===== src/rtl/requant_lane_scheduler_pkg.sv =====
// Shared parameters, FSM encoding and lane-slice constants for the requant lane scheduler.
package requant_lane_scheduler_pkg;
  localparam int LANES      = 8;
  localparam int ACC_WIDTH  = 32;
  localparam int BIAS_WIDTH = 32;
  localparam int DATA_WIDTH = 8;
  localparam int CH_WIDTH   = 10;
  localparam int QU_LATENCY = 3;

  localparam int LANE_W    = $clog2(LANES);
  localparam int OUTST_W   = $clog2(LANES + 1);
  localparam int ACC_VEC_W = LANES * ACC_WIDTH;
  localparam int OUT_VEC_W = LANES * DATA_WIDTH;

  typedef logic [LANE_W-1:0] lane_t;
  localparam lane_t LAST_LANE = lane_t'(LANES - 1);

  typedef enum logic [1:0] {IDLE, ISSUE, WAIT} state_t;
endpackage


===== src/rtl/requant_out_collector.sv =====
// Reassembles serial requant results into one word and holds it on a ready/valid output.
module requant_out_collector
  import requant_lane_scheduler_pkg::*;
(
  input  logic                  clk,
  input  logic                  rst_n,
  input  logic                  col_en,
  input  logic [DATA_WIDTH-1:0] col_data,
  input  logic [CH_WIDTH-1:0]   ch_base,
  output logic                  col_last,
  output logic                  out_pending,
  output logic                  m_valid,
  input  logic                  m_ready,
  output logic [OUT_VEC_W-1:0]  m_data,
  output logic [CH_WIDTH-1:0]   m_ch_base
);
  lane_t col_cnt;

  assign col_last = col_en && (col_cnt == LAST_LANE);
  assign m_valid  = out_pending;

  // m_data doubles as the lane buffer; issue never starts while a word is pending.
  always_ff @(posedge clk or negedge rst_n) begin
    if (!rst_n) begin
      col_cnt     <= '0;
      out_pending <= 1'b0;
      m_data      <= '0;
      m_ch_base   <= '0;
    end else begin
      if (col_en) begin
        m_data[col_cnt*DATA_WIDTH +: DATA_WIDTH] <= col_data;
        col_cnt <= col_last ? '0 : col_cnt + lane_t'(1);
      end
      if (col_last) begin
        out_pending <= 1'b1;
        m_ch_base   <= ch_base;
      end else if (m_valid && m_ready) begin
        out_pending <= 1'b0;
      end
    end
  end
endmodule


===== src/rtl/requant_lane_scheduler.sv =====
// Serialises an 8-lane accumulator vector through one shared requant unit and
// gathers the clamped bytes back into a word (13-cycle latency, no unit stall).
module requant_lane_scheduler
  import requant_lane_scheduler_pkg::*;
(
  input  logic                  clk,
  input  logic                  rst_n,
  input  logic                  s_valid,
  output logic                  s_ready,
  input  logic [ACC_VEC_W-1:0]  s_acc,
  input  logic [CH_WIDTH-1:0]   s_ch_base,
  output logic [CH_WIDTH-1:0]   bias_addr,
  input  logic [BIAS_WIDTH-1:0] bias_data,
  output logic                  q_valid,
  output logic [ACC_WIDTH-1:0]  q_acc,
  output logic [BIAS_WIDTH-1:0] q_bias,
  input  logic                  q_o_valid,
  input  logic [DATA_WIDTH-1:0] q_data,
  output logic                  m_valid,
  input  logic                  m_ready,
  output logic [OUT_VEC_W-1:0]  m_data,
  output logic [CH_WIDTH-1:0]   m_ch_base,
  output logic                  err_spurious
);
  state_t               state, state_nxt;
  logic                 in_full;
  logic [ACC_VEC_W-1:0] in_acc;
  logic [CH_WIDTH-1:0]  in_ch_base, issue_ch_base;
  lane_t                lane_cnt, addr_lane;
  logic [OUTST_W-1:0]   outstanding;
  logic                 out_pending, col_en, col_last, start;
  logic                 addr_load, lane_issue, issue_last;

  assign s_ready    = !in_full;
  assign q_bias     = bias_data;
  assign start      = in_full && !out_pending && (outstanding == '0);
  assign issue_last = (state == ISSUE) && (lane_cnt == LAST_LANE);
  assign col_en     = q_o_valid && (outstanding != '0);

  always_ff @(posedge clk or negedge rst_n) begin
    if (!rst_n) state <= IDLE;
    else        state <= state_nxt;
  end

  always_comb begin
    state_nxt = state;
    case (state)
      IDLE:    if (start) state_nxt = ISSUE;
      ISSUE:   if (lane_cnt == LAST_LANE) state_nxt = WAIT;
      WAIT:    if (col_last) state_nxt = IDLE;
      default: state_nxt = IDLE;
    endcase
  end

  // lane_cnt names the lane currently on bias_addr; it is issued to the unit one cycle later.
  always_comb begin
    addr_load  = 1'b0;
    addr_lane  = '0;
    lane_issue = 1'b0;
    case (state)
      IDLE:  addr_load = start;
      ISSUE: begin
        lane_issue = 1'b1;
        addr_load  = (lane_cnt != LAST_LANE);
        addr_lane  = lane_cnt + lane_t'(1);
      end
      default: ;
    endcase
  end

  always_ff @(posedge clk or negedge rst_n) begin
    if (!rst_n) begin
      in_full       <= 1'b0;
      in_acc        <= '0;
      in_ch_base    <= '0;
      issue_ch_base <= '0;
      lane_cnt      <= '0;
      bias_addr     <= '0;
      q_valid       <= 1'b0;
      q_acc         <= '0;
    end else begin
      if (s_valid && s_ready) begin
        in_full    <= 1'b1;
        in_acc     <= s_acc;
        in_ch_base <= s_ch_base;
      end else if (issue_last) begin
        in_full <= 1'b0;
      end
      if (start && state == IDLE) issue_ch_base <= in_ch_base;
      if (addr_load) begin
        bias_addr <= in_ch_base + CH_WIDTH'(addr_lane);
        lane_cnt  <= addr_lane;
      end else if (issue_last) begin
        lane_cnt <= '0;
      end
      q_valid <= lane_issue;
      if (lane_issue) q_acc <= in_acc[lane_cnt*ACC_WIDTH +: ACC_WIDTH];
    end
  end

  // A result with nothing outstanding is dropped so it cannot corrupt the next word.
  always_ff @(posedge clk or negedge rst_n) begin
    if (!rst_n) begin
      outstanding  <= '0;
      err_spurious <= 1'b0;
    end else begin
      case ({q_valid, col_en})
        2'b10:   outstanding <= outstanding + OUTST_W'(1);
        2'b01:   outstanding <= outstanding - OUTST_W'(1);
        default: ;
      endcase
      if (q_o_valid && outstanding == '0) err_spurious <= 1'b1;
    end
  end

  requant_out_collector u_collector (
    .clk         (clk),
    .rst_n       (rst_n),
    .col_en      (col_en),
    .col_data    (q_data),
    .ch_base     (issue_ch_base),
    .col_last    (col_last),
    .out_pending (out_pending),
    .m_valid     (m_valid),
    .m_ready     (m_ready),
    .m_data      (m_data),
    .m_ch_base   (m_ch_base)
  );
endmodule


===== config.mk =====
export PLATFORM = ihp-sg13g2
export DESIGN_NAME = requant_lane_scheduler
export DESIGN_NICKNAME = d
export VERILOG_FILES = /design/src/rtl/requant_lane_scheduler_pkg.sv /design/src/rtl/requant_out_collector.sv /design/src/rtl/requant_lane_scheduler.sv
export SDC_FILE = /design/constraint.sdc
export NUM_CORES = 1
export LEC_CHECK = 0
export CORE_UTILIZATION = 40
export DETAILED_ROUTE_END_ITERATION = 16
export DONT_BUFFER_PORTS = 1
export PLACE_DENSITY = 0.58
export SLEW_MARGIN = 15
export SYNTH_ARGS = -nofsm -noshare
export SYNTH_HDL_FRONTEND = slang
export SYNTH_HIERARCHICAL = 1
export SYNTH_SLANG_ARGS = --single-unit

===== constraint.sdc =====
create_clock -name clk -period 3.5 [get_ports clk]
set_input_delay 1.05 -clock clk [delete_from_list [all_inputs] [get_ports clk]]
set_output_delay 1.05 -clock clk [all_outputs]
set_load 0.02 [all_outputs]

===== ihp-sg13g2_excerpts/config.mk =====
# From ihp-sg13g2/config.mk (excerpt)
# The design's config.mk overrides what is set with ?=.
export DONT_USE_CELLS += \
sg13g2_lgcp_1 \
sg13g2_sighold \
sg13g2_slgcp_1 \
sg13g2_dfrbp_2
export CORE_MARGIN ?= 17.5
export PLACE_DENSITY ?= 0.65
export MIN_ROUTING_LAYER    ?= Metal2
export MAX_ROUTING_LAYER    ?= Metal5

===== ihp-sg13g2_excerpts/tech.lef =====
# From ihp-sg13g2/lef/sg13g2_tech.lef (excerpt)
LAYER Metal2
  TYPE ROUTING ;
  DIRECTION VERTICAL ;
  PITCH 0.48 ;
  WIDTH 0.20 ;
END Metal2
LAYER Metal3
  TYPE ROUTING ;
  DIRECTION HORIZONTAL ;
  PITCH 0.42 ;
  WIDTH 0.20 ;
END Metal3
LAYER Metal4
  TYPE ROUTING ;
  DIRECTION VERTICAL ;
  PITCH 0.48 ;
  WIDTH 0.20 ;
END Metal4
LAYER Metal5
  TYPE ROUTING ;
  DIRECTION HORIZONTAL ;
  PITCH 0.42 ;
  WIDTH 0.20 ;
END Metal5
# From ihp-sg13g2/lef/sg13g2_stdcell.lef (excerpt)
SITE CoreSite
  CLASS CORE ;
  SIZE 0.48 BY 3.78 ;
END CoreSite

===== ihp-sg13g2_excerpts/setRC.tcl =====
# From ihp-sg13g2/setRC.tcl (excerpt)
# kohm/um and pF/um, for estimates until the routed wires are extracted.
set_layer_rc -layer Metal2 -resistance 2.53519E-03 -capacitance 1.69121E-04
set_layer_rc -layer Metal3 -resistance 1.54329E-03 -capacitance 1.82832E-04
set_layer_rc -layer Metal4 -resistance 6.31424E-04 -capacitance 1.66454E-04
set_layer_rc -layer Metal5 -resistance 6.84051E-04 -capacitance 8.57431E-05
set_wire_rc -signal -resistance 2.07259E-03 -capacitance 1.73072E-04
set_wire_rc -clock -resistance 2.48603E-03 -capacitance 1.44812E-04

===== ihp-sg13g2_excerpts/cells.lib =====
/* An excerpt, not the whole library; the values are those that the flow read. It holds, for a
   selection of cell families, the type with the most instances after synthesis of run 1. It also
   covers part of the worst setup path after synthesis of run 1. Some of that path's arcs have their
   delay table, with only the index points near the path's slews and loads. The other tables are
   samples, cut to their first index points. Everything else is left out. */
/* ihp-sg13g2/lib/sg13g2_stdcell_typ_1p20V_25C.lib */
library (sg13g2_stdcell_typ_1p20V_25C) {
  delay_model : table_lookup;
  capacitive_load_unit (1,pf);
  leakage_power_unit : "1pW";
  time_unit : "1ns";
  voltage_unit : "1V";
  nom_temperature : 25;
  nom_voltage : 1.2;
  operating_conditions (sg13g2_stdcell_typ_1p20V_25C) {
    process : 1;
    temperature : 25;
    voltage : 1.2;
  }
  power_lut_template (POWER_7x7ds1) {
    variable_1 : input_transition_time;
    variable_2 : total_output_net_capacitance;
  }
  lu_table_template (TIMING_DELAY_7x7ds1) {
    variable_1 : input_net_transition;
    variable_2 : total_output_net_capacitance;
  }
  power_lut_template (passive_POWER_7x1ds1) {
    variable_1 : input_transition_time;
  }
  cell (sg13g2_buf_1) {
    area : 7.2576;
    cell_leakage_power : 110.317;
    pin (X) {
      direction : "output";
      function : "A";
      max_capacitance : 0.3;
      timing () {
        related_pin : "A";
        timing_sense : positive_unate;
        timing_type : combinational;
        cell_rise (TIMING_DELAY_7x7ds1) {
          index_1 ("0.0186, 0.0966");
          index_2 ("0.001, 0.0234");
          values ( \
            "0.0497009, 0.115315", \
            "0.0829743, 0.149228" \
          );
        }
      }
    }
    pin (A) {
      direction : "input";
      capacitance : 0.00226339;
      rise_capacitance : 0.00229273;
      fall_capacitance : 0.00223405;
    }
  }
  cell (sg13g2_dfrbpq_1) {
    area : 48.9888;
    cell_leakage_power : 510.516;
    pin (Q) {
      direction : "output";
      function : "IQ";
      max_capacitance : 0.3;
    }
    pin (CLK) {
      direction : "input";
      capacitance : 0.00276968;
      rise_capacitance : 0.00296935;
      fall_capacitance : 0.00253673;
      internal_power () {
        rise_power (passive_POWER_7x1ds1) {
          index_1 ("0.0186, 0.0966, 0.174");
          values ( \
            "0.0110468, 0.0106605, 0.0106869" \
          );
        }
      }
    }
    pin (D) {
      direction : "input";
      capacitance : 0.00141962;
      rise_capacitance : 0.00140953;
      fall_capacitance : 0.00142972;
    }
    pin (RESET_B) {
      direction : "input";
      capacitance : 0.00508666;
      rise_capacitance : 0.00509659;
      fall_capacitance : 0.00507838;
    }
    ff (IQ,IQN) {
      clear : "RESET_B'";
      clocked_on : "CLK";
      next_state : "D";
    }
  }
  cell (sg13g2_mux2_1) {
    area : 18.144;
    cell_leakage_power : 246.339;
    pin (X) {
      direction : "output";
      function : "(!S*A0)+(S*A1)";
      max_capacitance : 0.3;
      internal_power () {
        related_pin : "S";
        rise_power (POWER_7x7ds1) {
          index_1 ("0.0186, 0.0966, 0.174");
          index_2 ("0.001, 0.0234");
          values ( \
            "0.00907677, 0.00945737", \
            "0.00898543, 0.00934673", \
            "0.00895423, 0.00924473" \
          );
        }
      }
    }
    pin (A0) {
      direction : "input";
      capacitance : 0.00278055;
      rise_capacitance : 0.00282301;
      fall_capacitance : 0.00273808;
    }
    pin (A1) {
      direction : "input";
      capacitance : 0.00288461;
      rise_capacitance : 0.0029269;
      fall_capacitance : 0.00284232;
    }
    pin (S) {
      direction : "input";
      capacitance : 0.00505031;
      rise_capacitance : 0.00509659;
      fall_capacitance : 0.00500403;
    }
  }
  cell (sg13g2_nand2_1) {
    area : 7.2576;
    cell_leakage_power : 81.2456;
    pin (Y) {
      direction : "output";
      function : "!(A*B)";
      max_capacitance : 0.3;
    }
    pin (A) {
      direction : "input";
      capacitance : 0.00288593;
      rise_capacitance : 0.00292764;
      fall_capacitance : 0.00284422;
    }
    pin (B) {
      direction : "input";
      capacitance : 0.00297812;
      rise_capacitance : 0.00309603;
      fall_capacitance : 0.0028602;
    }
  }
  cell (sg13g2_o21ai_1) {
    area : 9.072;
    cell_leakage_power : 126.64;
    pin (Y) {
      direction : "output";
      function : "!((A1+A2)*B1)";
      max_capacitance : 0.3;
    }
    pin (A1) {
      direction : "input";
      capacitance : 0.00337155;
      rise_capacitance : 0.00346418;
      fall_capacitance : 0.00327892;
    }
    pin (A2) {
      direction : "input";
      capacitance : 0.0033406;
      rise_capacitance : 0.00352754;
      fall_capacitance : 0.00315366;
    }
    pin (B1) {
      direction : "input";
      capacitance : 0.00320963;
      rise_capacitance : 0.00329962;
      fall_capacitance : 0.00311964;
    }
  }
}

Cells and area after synthesis of run 1, for the excerpt's cell types
{ "synth_cell_usage": {"columns": ["cell_type", "n", "total_area_um2"], "rows": [
  ["dfrbpq_1", 408, 19987.4],
  ["mux2_1", 347, 6296.0],
  ["buf_1", 83, 602.4],
  ["nand2_1", 47, 341.1],
  ["o21ai_1", 46, 417.3],
  ["other types (33)", 261, 4566.8],
  ["total", 1192, 32211.0]
]} }

Cell delays on the worst setup path before layout of run 1
OpenSTA, ideal clock, no wires.
{ "synth_path_start": {"path_type": "in2out", "port_arrival_ns": 1.0500} }
{ "synth_arcs": {"columns": ["cell_type", "arc", "edge_in_out", "input_transition_ns", "fanout", "load_pF", "cell_delay_ns"], "rows": [
  ["buf_1", "A->X", "rise->rise", 0.0000, 1, 0.0200, 0.0973]
]} }
{ "synth_capture": {"arrival_ns": 1.1473, "t_required_ns": 2.4500, "slack_ns": 1.3027} }

==> qor_table.md, run 1 <==
| Result | This run | Unit |
|---|---|---|
| Dominant cell type by area after synthesis | dfrbpq_1 | - |
| Count of port buffers added during placement | 0 | - |
| Die Width | 319 | um |
| Remaining design rule violation count | 0 | - |
| Number of antenna-violating nets in the routed design | 0 | - |
| WL per Instance | 51.5 | um |
| Cell area after layout | 34900 | um^2 |
| Critical Path, Cell by Cell | nor2b_1 > buf_2 > buf_1 > buf_1 > mux2_1 | - |
| Critical path buffers and inverters | 3 | - |
| Detail Route Metal3 WL | 33000 | um |
| Distinct cells, synth | 38 | - |
| Initial cell density of the core | 40.7 | % |
| Insertion delay to the later sink of the worst-skew pair | 0.28 | ns |
| Placement row count | 74 | - |
| Number of iterations in the first detailed-routing pass | 4 | - |
| Routed length on Metal2 | 30800 | um |
| Utilization after layout | 44.0 | % |
| Per-instance average area after synthesis | 27.0 | um^2 |
| Worst Path Class, Setup | input pin to register | - |
| Min-delay worst type | register to register | - |
| Tcrit/Tclk final | 64.3 | % |
| Setup Total Neg Slack | 0 | ns |
| Pin count of the biggest net entering global routing | 409 | - |
| Max-fanout violation count | 0 | - |
| Arrival time at the worst endpoint | 2.41 | ns |
| Global-route wire length before repair | 91000 | um |
| Number of max-slew violations in the final report | 0 | - |
| Flops & latches, synth | 408 | - |
| Run status | completed | - |
| Number of H-tree branching levels | 3 | - |
| Highest ir drop seen on vdd | 4.92 | mV |
| CTS Root Cell | buf_16 | - |
| Post-placement cell count | 1179 | - |
| Metal4 Routed Length | 313 | um |
| Buffers from clock root to sink, at most | 3 | - |
| Post-synth top area share | 62.1 | % |
| Critical Path Source | s_valid | - |
| Area of the core region | 79200 | um^2 |
| Area overhead of the layout relative to synthesis | 8.27 | % |
| Number of cells in the finished layout apart from fillers | 1244 | - |
| Number of failing setup endpoints in the final timing report | 0 | - |
| Fraction of the yosys area taken by sequential cells | 62.1 | % |
| Fillers | 4327 | - |
| Total via count after detailed routing | 9200 | - |
| Actual slew at the worst max-slew pin | 0.544 | ns |
| Diodes inserted | 0 | - |
| Top-Level Pins | 463 | - |
| Wirelength, routed | 64100 | um |
| Crit path max-delay family | buffers and inverters | - |
| Number of failing hold endpoints at the final stage | 0 | - |
| Via count of the first global-routing pass | 10400 | - |
| Fmax | 0.444 | GHz |
| Reg-to-reg critical path startpoint | lane_cnt[2] | - |
| CTS tree | built | - |
| Warnings from Yosys | 4 | - |
| Summed instance area of the synthesized netlist | 32200 | um^2 |
| Initial antenna violation count | 0 | - |
| Number of max-cap violations | 0 | - |
| Post-DP HPWL | 49200 | um |
| Area contributors post-synth | dfrbpq_1, mux2_1, mux4_1, buf_1, o21ai_1 | - |
| Resized cells post-CTS | 0 | - |
| Unrepaired setup endpoints after global routing | false | - |
| Nets in the synthesized netlist | 1503 | - |
| Inserted Clock Buffers | 60 | - |
| Most common cell in the synthesized netlist | dfrbpq_1 | - |
| Clock transition at the registers of the reported paths | 0.02 | ns |
| Critical path required time | 3.66 | ns |
| Cell with the largest stage delay on the worst path | nor2b_1 | - |
| Top cell types by occurrence after synthesis | dfrbpq_1, mux2_1, buf_1 | - |
| Die area | 102000 | um^2 |
| HP Start | issue_ch_base[6] | - |
| Total track usage | 8.11 | % |
| Most used cell along the critical path | buf_1 | - |
| Final Skew | 0.00516 | ns |
| Well-tap cell count | 0 | - |
| DRT iter0 DRCs | 404 | - |
| Fraction of final layout cells with drive strength greater than 1 | 7.32 | % |
| Setup slack after placement | 0.831 | ns |
| Longest individual stage delay on the worst path | 0.41 | ns |
| Final Net Count | 1552 | - |
| Cell count after synthesis | 1192 | - |
| Shortest clock period the worst path allows after layout | 2.25 | ns |
| Sum of overflow across all layers after global routing | 0 | - |
| Final RePlAce weighted congestion | 0.571 | - |
| Number of hold buffers added after CTS | 0 | - |
| Setup Buffers After CTS | 0 | - |
| Sinks on the clock net | 408 | - |
| Die Span Y | 319 | um |
| Worst setup margin | 1.25 | ns |
| Power density cells | 551 | nW/um^2 |
| Kind of end point of the critical path | register | - |
| Placement-stage cell area | 31900 | um^2 |
| Static leakage | 3050 | nW |
| Vias per inst | 7.40 | - |
| Crit path max fanout | 8 | - |
| Worst setup SP type | input pin | - |
| Headroom to the max-slew limit | 78.3 | % |
| Most instantiated flip-flop cell in the synthesis netlist | dfrbpq_1 | - |
==> final timing paths <==
kind,endpoint,slack (ns),cells past startpoint
max,in_acc[160],1.25,5
min,issue_ch_base[6],0.29,2
max reg2reg,q_acc[14],1.58,6
min reg2reg,issue_ch_base[6],0.29,2
max in group asynchronous,u_collector/m_data[4],2.21,0
min in group asynchronous,in_acc[190],0.91,0
==> state kept, by name, indices dropped and copies added (netlist names), 4 cells and up <==
| register | count |
|---|---|
| u_collector/m_data | 64 |
| bias_addr | 10 |
| in_ch_base | 10 |
| issue_ch_base | 10 |
| u_collector/m_ch_base | 10 |
| in_acc | 256 |
| q_acc | 32 |
| outstanding | 4 |
==> logic make-up after synthesis <==
logic type | Yosys count | share of synthesized area [%]
compound gates | 98 | 2.91
xor+xnor | 17 | 0.766
buf+inv | 119 | 3.30
flops | 408 | 62.1
mux | 411 | 27.1
simple gates | 139 | 3.85
==> cells in the final DEF (no fill, tap or decap), types with 11 or more instances in the layout <==
| cell | Yosys | routed |
|---|---|---|
| xnor2_1 | 11 | 11 |
| buf_1 | 83 | 86 |
| buf_16 | 1 | 65 |
| dfrbpq_1 | 408 | 408 |
| nor2_1 | 11 | 11 |
| o21ai_1 | 46 | 46 |
| mux2_1 | 347 | 347 |
| mux4_1 | 64 | 64 |
| nand2_1 | 47 | 47 |
| a21oi_1 | 40 | 40 |
| nor2b_1 | 38 | 38 |
==> final cells by class <==
class | instances | area, um^2 | share of cell area, %
sequential | 408 | 20000 | 57.3
timing repair buffer | 95 | 706 | 2.02
multi-input combinational | 665 | 11200 | 32.0
inverter | 11 | 74.4 | 0.213
clock buffer | 65 | 2950 | 8.45
==> report_power, final <==
group | switching (mW) | internal [mW] | total (mW)
Clock | 1.37 | 2.70 | 4.07
Combinational | 1.53 | 2.63 | 4.16
Sequential | 1.42 | 9.58 | 11.0
==> layer usage <==
layer / global-route usage (%) / vias up / part of all wire, %
Metal4: 0.0419 / 0 / 0.49
Metal2: 17.7 / 4386 / 48
Metal3: 14.9 / 61 / 51
Metal5: 0 / - / 0
Metal1: - / 4753 / -
==> worst reg2reg max path: cells and delay by family, from the launching register on <==
family,cells,stage delay [ns]
simple gates,1,0.09
compound gates,2,0.17
flops,1,0.31
buf+inv,2,0.85
mux,1,0.37
==> metrics by stage <==
| step | power [mW] | hold WS [ns] |
|---|---|---|
| 3_5_place_dp | 15.3 | 0.280 |
| 6_report | 19.2 | 0.285 |
| 3_3_place_gp | 15.2 | 0.280 |
| 5_1_grt | 20.1 | 0.306 |
| 2_1_floorplan | 14.2 | 0.262 |
| 4_1_cts | 19.4 | 0.287 |
Note: power is estimated with default switching activity, not from simulation.
==> run 2: changes to the inputs <==
--- a/config.mk
+++ b/config.mk
@@ -5,10 +5,11 @@
 export SDC_FILE = /design/constraint.sdc
 export NUM_CORES = 1
 export LEC_CHECK = 0
+export ABC_AREA = 1
 export CORE_UTILIZATION = 40
 export DETAILED_ROUTE_END_ITERATION = 16
 export DONT_BUFFER_PORTS = 1
-export PLACE_DENSITY = 0.58
+export PLACE_DENSITY = 0.6
 export SLEW_MARGIN = 15
 export SYNTH_ARGS = -nofsm -noshare
 export SYNTH_HDL_FRONTEND = slang
==> constraint.sdc (replaced) <==
create_clock -name clk -period 2 [get_ports clk]
set_input_delay 0.6 -clock clk [delete_from_list [all_inputs] [get_ports clk]]
set_output_delay 0.6 -clock clk [all_outputs]
set_load 0.02 [all_outputs]
==> qor_table.md, run 2 <==
| Result | This run | Unit | Delta |
|---|---|---|---|
| Number of antenna-violating nets in the routed design | 0 | - | unchanged |
| Sum of overflow across all layers after global routing | 0 | - | unchanged |
| Cell count after synthesis | 1750 | - | was 1192 |
| Via count of the first global-routing pass | 13200 | - | was 10400 |
| Die Span Y | 322 | um | was 319 um |
| Post-DP HPWL | 56100 | um | was 49200 um |
| Most instantiated flip-flop cell in the synthesis netlist | dfrbpq_1 | - | unchanged |
| Run status | finished, violations left | - | was completed |
| Static leakage | 3060 | nW | was 3050 nW |
| Fillers | 4596 | - | was 4327 |
| Kind of end point of the critical path | register | - | unchanged |
| Diodes inserted | 0 | - | unchanged |
| Register with the most flip-flops | in_acc | - | unchanged |
| Violations in the final reports | max-fanout violations | - |  |
| Initial cell density of the core | 40.6 | % | was 40.7% |
| CTS Root Cell | buf_16 | - | unchanged |
| Buffers from clock root to sink, at most | 3 | - | unchanged |
| Setup Buffers After CTS | 0 | - | unchanged |
| Crit path max fanout | 8 | - | unchanged |
| Number of cells in the finished layout apart from fillers | 1846 | - | was 1244 |
| Headroom to the max-slew limit | 83.3 | % | was 78.3% |
| Nets in the synthesized netlist | 2061 | - | was 1503 |
| Well-tap cell count | 0 | - | unchanged |
| Flops & latches, synth | 408 | - | unchanged |
| DRT iter0 DRCs | 512 | - | was 404 |
| Post-synth top area share | 60.6 | % | was 62.1% |
| Number of flip-flops in the largest register | 256 | - | unchanged |
| Inserted Clock Buffers | 60 | - | unchanged |
| Worst Path Class, Setup | register to register | - | was input pin to register |
| Number of H-tree branching levels | 3 | - | unchanged |
| Number of iterations in the first detailed-routing pass | 5 | - | was 4 |
| Most common library cell in the layout ignoring fill and taps | dfrbpq_1 | - | unchanged |
| Area overhead of the layout relative to synthesis | 10.4 | % | was 8.27% |
| Top cell types by occurrence after synthesis | dfrbpq_1, nand2_1, mux2_1 | - | was dfrbpq_1, mux2_1, buf_1 |
| Critical path required time | 2.17 | ns | was 3.66 ns |
| Post-placement cell count | 1779 | - | was 1179 |
| Fmax | 0.571 | GHz |  |
| Top flop regs | in_acc: 256 flops, u_collector/m_data: 64 flops, q_acc: 32 flops | - | unchanged |
| Number of max-slew violations in the final report | 0 | - | unchanged |
| Wirelength, routed | 73500 | um | was 64100 um |
| Count of port buffers added during placement | 0 | - | unchanged |
| Highest ir drop seen on vdd | 9.21 | mV | was 4.92 mV |
| Number of failing setup endpoints in the final timing report | 0 | - | unchanged |
| Clock transition at the registers of the reported paths | 0.03 | ns | was 0.02 ns |
| Min-delay worst type | register to register | - | unchanged |
| Max-fanout violation count | 2 | - | was 0 |
| Area contributors post-synth | dfrbpq_1, mux2_1, nand2_1, a21oi_1, o21ai_1 | - | was dfrbpq_1, mux2_1, mux4_1, buf_1, o21ai_1 |
| Placement row count | 75 | - | was 74 |
| Per-instance average area after synthesis | 18.9 | um^2 | was 27.0 um^2 |
| Dominant cell type by area after synthesis | dfrbpq_1 | - | unchanged |
| Final Skew | 0.00883 | ns | was 0.00516 ns |
| WL per Instance | 39.8 | um | was 51.5 um |
| Most frequent cells in the layout | dfrbpq_1, nand2_1, mux2_1, inv_1, a21oi_1 | - | was dfrbpq_1, mux2_1, buf_1, buf_16, mux4_1 |
| Tcrit/Tclk final | 87.5 | % |  |
| Final RePlAce weighted congestion | 0.577 | - | was 0.571 |
| Total via count after detailed routing | 12200 | - | was 9200 |
| Final Net Count | 2154 | - | was 1552 |
| Pin count of the biggest net entering global routing | 409 | - | unchanged |
| Unrepaired setup endpoints after global routing | false | - | unchanged |
| Sinks on the clock net | 408 | - | unchanged |
| Distinct cells, synth | 27 | - | was 38 |
| Vias per inst | 6.61 | - | was 7.40 |
| Most common cell in the synthesized netlist | dfrbpq_1 | - | unchanged |
| Die Width | 322 | um | was 319 um |
| Arrival time at the worst endpoint | 1.92 | ns | was 2.41 ns |
| Top-Level Pins | 463 | - | unchanged |
| Power density cells | 865 | nW/um^2 | was 551 nW/um^2 |
| Setup Total Neg Slack | 0 | ns | unchanged |
| Insertion delay to the later sink of the worst-skew pair | 0.29 | ns | was 0.28 ns |
| Summed instance area of the synthesized netlist | 33000 | um^2 | was 32200 um^2 |
| Fraction of final layout cells with drive strength greater than 1 | 7.42 | % | was 7.32% |
| Initial antenna violation count | 1 | - | was 0 |
| Global-route wire length before repair | 105000 | um | was 91000 um |
| Warnings from Yosys | 4 | - | unchanged |
| Shortest clock period the worst path allows after layout | 1.75 | ns |  |
| Fraction of the yosys area taken by sequential cells | 60.6 | % | was 62.1% |
| Actual slew at the worst max-slew pin | 0.418 | ns | was 0.544 ns |
| Die area | 104000 | um^2 | was 102000 um^2 |
| Remaining design rule violation count | 0 | - | unchanged |
| CTS tree | built | - | unchanged |
| Number of max-cap violations | 0 | - | unchanged |
| Worst setup SP type | register | - | was input pin |
| Total track usage | 8.98 | % | was 8.11% |
| Number of failing hold endpoints at the final stage | 0 | - | unchanged |
| Area of the core region | 81200 | um^2 | was 79200 um^2 |
-- run 2: report_power, final --
part,switching [mW],internal [mW],total [mW]
Sequential,2.23,16.5,18.7
Clock,2.43,4.72,7.15
Combinational,2.95,2.72,5.67
-- run 2: final cells by class --
class	instances	area, um^2	area share (%)
timing repair buffer	163	1550	4.25
sequential	408	20000	54.9
clock buffer	65	2950	8.10
inverter	136	766	2.10
multi-input combinational	1074	11200	30.7
-- run 2: cell families after synthesis --
group,synth area share [%]
buffers and inverters,5.58
AOI/OAI and AO/OA,6.93
xor gates and xnor gates,0.396
and+or+nand+nor,14.2
DFF,60.6
muxes,12.3
-- run 2: stage by stage --
step / worst slack, ns / instance area (um^2) / util [%] / power [mW] / hold slack (ns)
finish: 0.249 / 36400 / 44.8 / 31.5 / 0.283
global route: 0.0280 / 36400 / 44.8 / 32.9 / 0.300
CTS: 0.211 / 36300 / 44.7 / 31.6 / 0.288
detailed placement: 0.221 / 33400 / 41.1 / 24.5 / 0.275
global placement: 0.238 / 33400 / 41.1 / 24.3 / 0.277
floorplan: 0.481 / 33000 / - / 22.3 / 0.261
-- run 2: per-layer routing --
| metal | track usage [%] | up-vias | routed length (um) | part of all wire [%] |
|---|---|---|---|---|
| Metal5 | 0 | - | 0 | 0 |
| Metal4 | 0.0860 | 0 | 681 | 0.93 |
| Metal3 | 16.5 | 122 | 37400 | 51 |
| Metal2 | 19.5 | 5787 | 35500 | 48 |
| Metal1 | - | 6296 | - | - |
-- run 2: what timing repair did --
action / CTS / global route
hold buffers: 0 / 0
setup endpoints to repair: 0 / 133
resized for setup: 0 / 1
-- run 2: worst max-delay path: stages (launching register included) --
cell and delay [ns]:
dfrbpq_1 0.40, inv_2 0.21, nand2_1 0.11, nand2_1 0.11, nand2_1 0.08, nand4_1 0.26, nor3_2 0.17, nand3_1 0.13
nand2_1 0.05, nand3_1 0.07, nand2_1 0.04
-- run 2: path summary, 6_finish.rpt --
path                           startpoint        endpoint  slack (ns)  cells after the start
setup reg to reg              lane_cnt[2]    bias_addr[9]        0.25                     10
hold / removal             outstanding[3]  outstanding[3]        0.28                      1
min in group asynchronous           rst_n      in_acc[56]        0.44                      0
max in group asynchronous           rst_n      in_acc[94]        0.92                      1
setup / recovery              lane_cnt[2]    bias_addr[9]        0.25                     10
hold reg to reg            outstanding[3]  outstanding[3]        0.28                      1
==> run 3: changes to the inputs <==
--- a/config.mk
+++ b/config.mk
@@ -10,8 +10,8 @@
 export DETAILED_ROUTE_END_ITERATION = 16
 export DONT_BUFFER_PORTS = 1
 export PLACE_DENSITY = 0.6
+export RECOVER_POWER = 25
 export SLEW_MARGIN = 15
 export SYNTH_ARGS = -nofsm -noshare
 export SYNTH_HDL_FRONTEND = slang
-export SYNTH_HIERARCHICAL = 1
 export SYNTH_SLANG_ARGS = --single-unit
==> qor_table.md, run 3 <==
| Result | This run | Unit | Delta |
|---|---|---|---|
| Number of failing setup endpoints in the final timing report | 0 | - | unchanged |
| Buffers from clock root to sink, at most | 3 | - | unchanged |
| Arrival time at the worst endpoint | 1.83 | ns | was 1.92 ns |
| Detail Route Metal3 WL | 35700 | um | was 37400 um |
| Number of max-cap violations | 0 | - | unchanged |
| Max-fanout violation count | 1 | - | was 2 |
| Cell with the largest stage delay on the worst path | buf_1 | - | was dfrbpq_1 |
| Final RePlAce weighted congestion | 0.576 | - | was 0.577 |
| Unrepaired setup endpoints after global routing | false | - | unchanged |
| Cell count after synthesis | 1681 | - | was 1750 |
| Die area | 103000 | um^2 | was 104000 um^2 |
| Fillers | 4605 | - | was 4596 |
| GRT busiest layer | Metal2 | - | unchanged |
| Well-tap cell count | 0 | - | unchanged |
| Actual slew at the worst max-slew pin | 0.838 | ns | was 0.418 ns |
| Crit path max fanout | 8 | - | unchanged |
| Global-route wire length before repair | 103000 | um | was 105000 um |
| Resized cells post-CTS | 0 | - | unchanged |
| Most common cell in the synthesized netlist | dfrbpq_1 | - | unchanged |
| Insertion delay to the later sink of the worst-skew pair | 0.29 | ns | about the same |
| Power density cells | 687 | nW/um^2 | was 865 nW/um^2 |
| Wirelength, routed | 71500 | um | was 73500 um |
| Nets in the synthesized netlist | 1992 | - | was 2061 |
| Worst setup margin | 0.323 | ns | was 0.249 ns |
| Terminus of the critical flop-to-flop path | bias_addr[9] | - | unchanged |
| Combined area of the multi-input logic cells | 10900 | um^2 | was 11200 um^2 |
| Utilization after layout | 44.2 | % | was 44.8% |
| CTS tree | built | - | unchanged |
| Clock transition at the registers of the reported paths | 0.02 | ns | was 0.03 ns |
| Reg-to-reg critical path startpoint | state[1] | - | was lane_cnt[2] |
| Fmax | 0.596 | GHz | was 0.571 GHz |
| Number of max-slew violations in the final report | 0 | - | unchanged |
| Most frequent cells in the layout | dfrbpq_1, nand2_1, mux2_1, buf_1, o21ai_1 | - | was dfrbpq_1, nand2_1, mux2_1, inv_1, a21oi_1 |
| Shortest clock period the worst path allows after layout | 1.68 | ns | was 1.75 ns |
| Diodes inserted | 0 | - | unchanged |
| Total track usage | 8.91 | % | was 8.98% |
| Cell depth of the worst setup path | 8 | - | was 10 |
| CTS Root Cell | buf_16 | - | unchanged |
| Area overhead of the layout relative to synthesis | 9.67 | % | was 10.4% |
| Critical path buffers and inverters | 5 | - | was 1 |
| Routed length on Metal2 | 35100 | um | was 35500 um |
| Post-DP HPWL | 55100 | um | was 56100 um |
| Most common library cell in the layout ignoring fill and taps | dfrbpq_1 | - | unchanged |
| Pin count of the biggest net entering global routing | 409 | - | unchanged |
| Fraction of the yosys area taken by sequential cells | 61.3 | % | was 60.6% |
| Number of flip-flops in the largest register | 256 | - | unchanged |
| Run status | finished, violations left | - | unchanged |
| Dominant cell type by area after synthesis | dfrbpq_1 | - | unchanged |
| Post-synth top area share | 61.3 | % | was 60.6% |
| Worst setup SP type | input pin | - | was register |
| Warnings from Yosys | 1 | - | was 4 |
| Critical Path Source | s_valid | - | was lane_cnt[2] |
| Number of H-tree branching levels | 3 | - | unchanged |
| Register with the most flip-flops | in_acc | - | unchanged |
| Top flop regs | in_acc: 256 flops, u_collector.m_data: 64 flops, q_acc: 32 flops | - | was in_acc: 256 flops, u_collector/m_data: 64 flops, q_acc: 32 flops |
| Register-to-register setup slack | 0.34 | ns | was 0.25 ns |
| Setup slack after placement | 0.240 | ns | was 0.221 ns |
| Violations in the final reports | max-fanout violations | - | unchanged |
| WL per Instance | 40.3 | um | was 39.8 um |
| Initial antenna violation count | 0 | - | was 1 |
| Setup Buffers After CTS | 0 | - | unchanged |
| Most used cell along the critical path | buf_1 | - | was nand2_1 |
| Static leakage | 3060 | nW | about the same |
| Fraction of Metal2 tracks used by global routing | 20.0 | % | was 19.5% |
| Crit path max-delay family | buffers and inverters | - | was simple AND/OR/NAND/NOR gates |
| Area contributors post-synth | dfrbpq_1, mux2_1, nand2_1, o21ai_1, a21oi_1 | - | was dfrbpq_1, mux2_1, nand2_1, a21oi_1, o21ai_1 |
| Longest individual stage delay on the worst path | 0.30 | ns | was 0.40 ns |
| Remaining design rule violation count | 0 | - | unchanged |
| Sum of overflow across all layers after global routing | 0 | - | unchanged |
| Kind of end point of the critical path | register | - | unchanged |
| Number of iterations in the first detailed-routing pass | 4 | - | was 5 |
| Metal4 Routed Length | 709 | um | was 681 um |
| Per-instance average area after synthesis | 19.4 | um^2 | was 18.9 um^2 |
| Summed instance area of the synthesized netlist | 32600 | um^2 | was 33000 um^2 |
| Global routing usage on Metal3 | 15.9 | % | was 16.5% |
| Tcrit/Tclk final | 83.9 | % | was 87.5% |
| Min-delay worst type | register to register | - | unchanged |
| Fraction of final layout cells with drive strength greater than 1 | 5.47 | % | was 7.42% |
| Count of port buffers added during placement | 0 | - | unchanged |
| Global routing Metal4 resource utilization | 0.0746 | % | was 0.0860% |
| Die Span Y | 320 | um | was 322 um |
| Setup Total Neg Slack | 0 | ns | unchanged |
| Depth of the most critical reg-to-reg path | 15 | - | was 10 |
| Critical Path, Cell by Cell | nand2_1 > buf_1 > buf_8 > buf_1 > buf_1 > buf_1 > nor2_1 > a21oi_1 | - | was inv_2 > nand2_1 > nand2_1 > nand2_1 > nand4_1 > nor3_2 > nand3_1 > nand2_1 > nand3_1 > nand2_1 |
| Critical path required time | 2.16 | ns | was 2.17 ns |
| Headroom to the max-slew limit | 66.6 | % | was 83.3% |
| Top-Level Pins | 463 | - | unchanged |
| Final Net Count | 2082 | - | was 2154 |
| Area of the core region | 80800 | um^2 | was 81200 um^2 |
| Sinks on the clock net | 408 | - | unchanged |
| Via count of the first global-routing pass | 12700 | - | was 13200 |
| DRT iter0 DRCs | 607 | - | was 512 |
| Total via count after detailed routing | 12000 | - | was 12200 |
| Initial cell density of the core | 40.3 | % | was 40.6% |
| Distinct cells, synth | 28 | - | was 27 |
| Placement row count | 75 | - | unchanged |
| Number of failing hold endpoints at the final stage | 0 | - | unchanged |
| Top cell types by occurrence after synthesis | dfrbpq_1, nand2_1, mux2_1 | - | unchanged |
| Number of antenna-violating nets in the routed design | 0 | - | unchanged |
| Crit path to | in_ch_base[0] | - | was bias_addr[9] |
| Vias per inst | 6.75 | - | was 6.61 |
| Worst Path Class, Setup | input pin to register | - | was register to register |
| Flops & latches, synth | 408 | - | unchanged |
| Inserted Clock Buffers | 60 | - | unchanged |
| Highest ir drop seen on vdd | 9.81 | mV | was 9.21 mV |
| Die Width | 320 | um | was 322 um |
| Most instantiated flip-flop cell in the synthesis netlist | dfrbpq_1 | - | unchanged |
| Storage element area | 20000 | um^2 | unchanged |
| Number of hold buffers added after CTS | 0 | - | unchanged |
| Final Skew | 0.0110 | ns | was 0.00883 ns |
-- run 3: cell count changes in the layout (fill, tap and decap cells not counted), moves of 15 or more --
cell,change
nand2_1,-49
buf_1,+38
o21ai_1,+34
inv_1,-23
buf_2,-16
nor2_1,-16
nand3_1,-15
-- run 3: layout make-up --
class,count,share of cell area [%]
flip-flops and latches,408,55.9
multi-input cells,1024,30.5
clock buffers,65,8.25
inverters,110,1.74
repair buffers,167,3.57
-- run 3: worst min-delay path by stage --
stage	slack (ns)	startpoint	to	cells past startpoint
5_1_grt	0.29	outstanding[3]	outstanding[3]	1
3_3_place_gp	0.27	outstanding[3]	outstanding[3]	1
6_report	0.28	outstanding[3]	outstanding[3]	1
2_1_floorplan	0.26	outstanding[3]	outstanding[3]	1
3_5_place_dp	0.28	outstanding[3]	outstanding[3]	1
4_1_cts	0.28	outstanding[3]	outstanding[3]	1
-- run 3: cells by family (layout without fill, tap and decap cells) --
group | after synthesis | count (layout) | synth area share [%]
buffers and inverters | 249 | 342 | 5.20
XOR/XNOR | 8 | 8 | 0.356
flip-flops | 408 | 408 | 61.3
multiplexers | 234 | 234 | 13.0
AO/OA/AOI/OAI | 272 | 272 | 7.61
AND/OR/NAND/NOR | 510 | 510 | 12.5
-- run 3: routing by layer --
layer	share of wire, %	vias up
Metal5	0.042	-
Metal4	0.99	4
Metal3	50	137
Metal2	49	5730
Metal1	-	6110
-- run 3: where the power goes --
part / internal (mW) / switching, mW
registers: 13.0 / 1.40
logic: 1.07 / 1.99
clock network: 4.72 / 2.42
-- run 3: through the flow --
| step | cells | instance area [um^2] | power (mW) | hold slack, ns |
|---|---|---|---|---|
| 2_1_floorplan | 1681 | 32600 | 16.2 | 0.260 |
| 3_3_place_gp | 1707 | 32800 | 17.4 | 0.272 |
| 3_5_place_dp | 1708 | 32800 | 17.5 | 0.280 |
| 4_1_cts | 1773 | 35800 | 24.6 | 0.282 |
| 5_1_grt | 1774 | 35700 | 25.5 | 0.294 |
| 6_report | 1774 | 35700 | 24.6 | 0.277 |
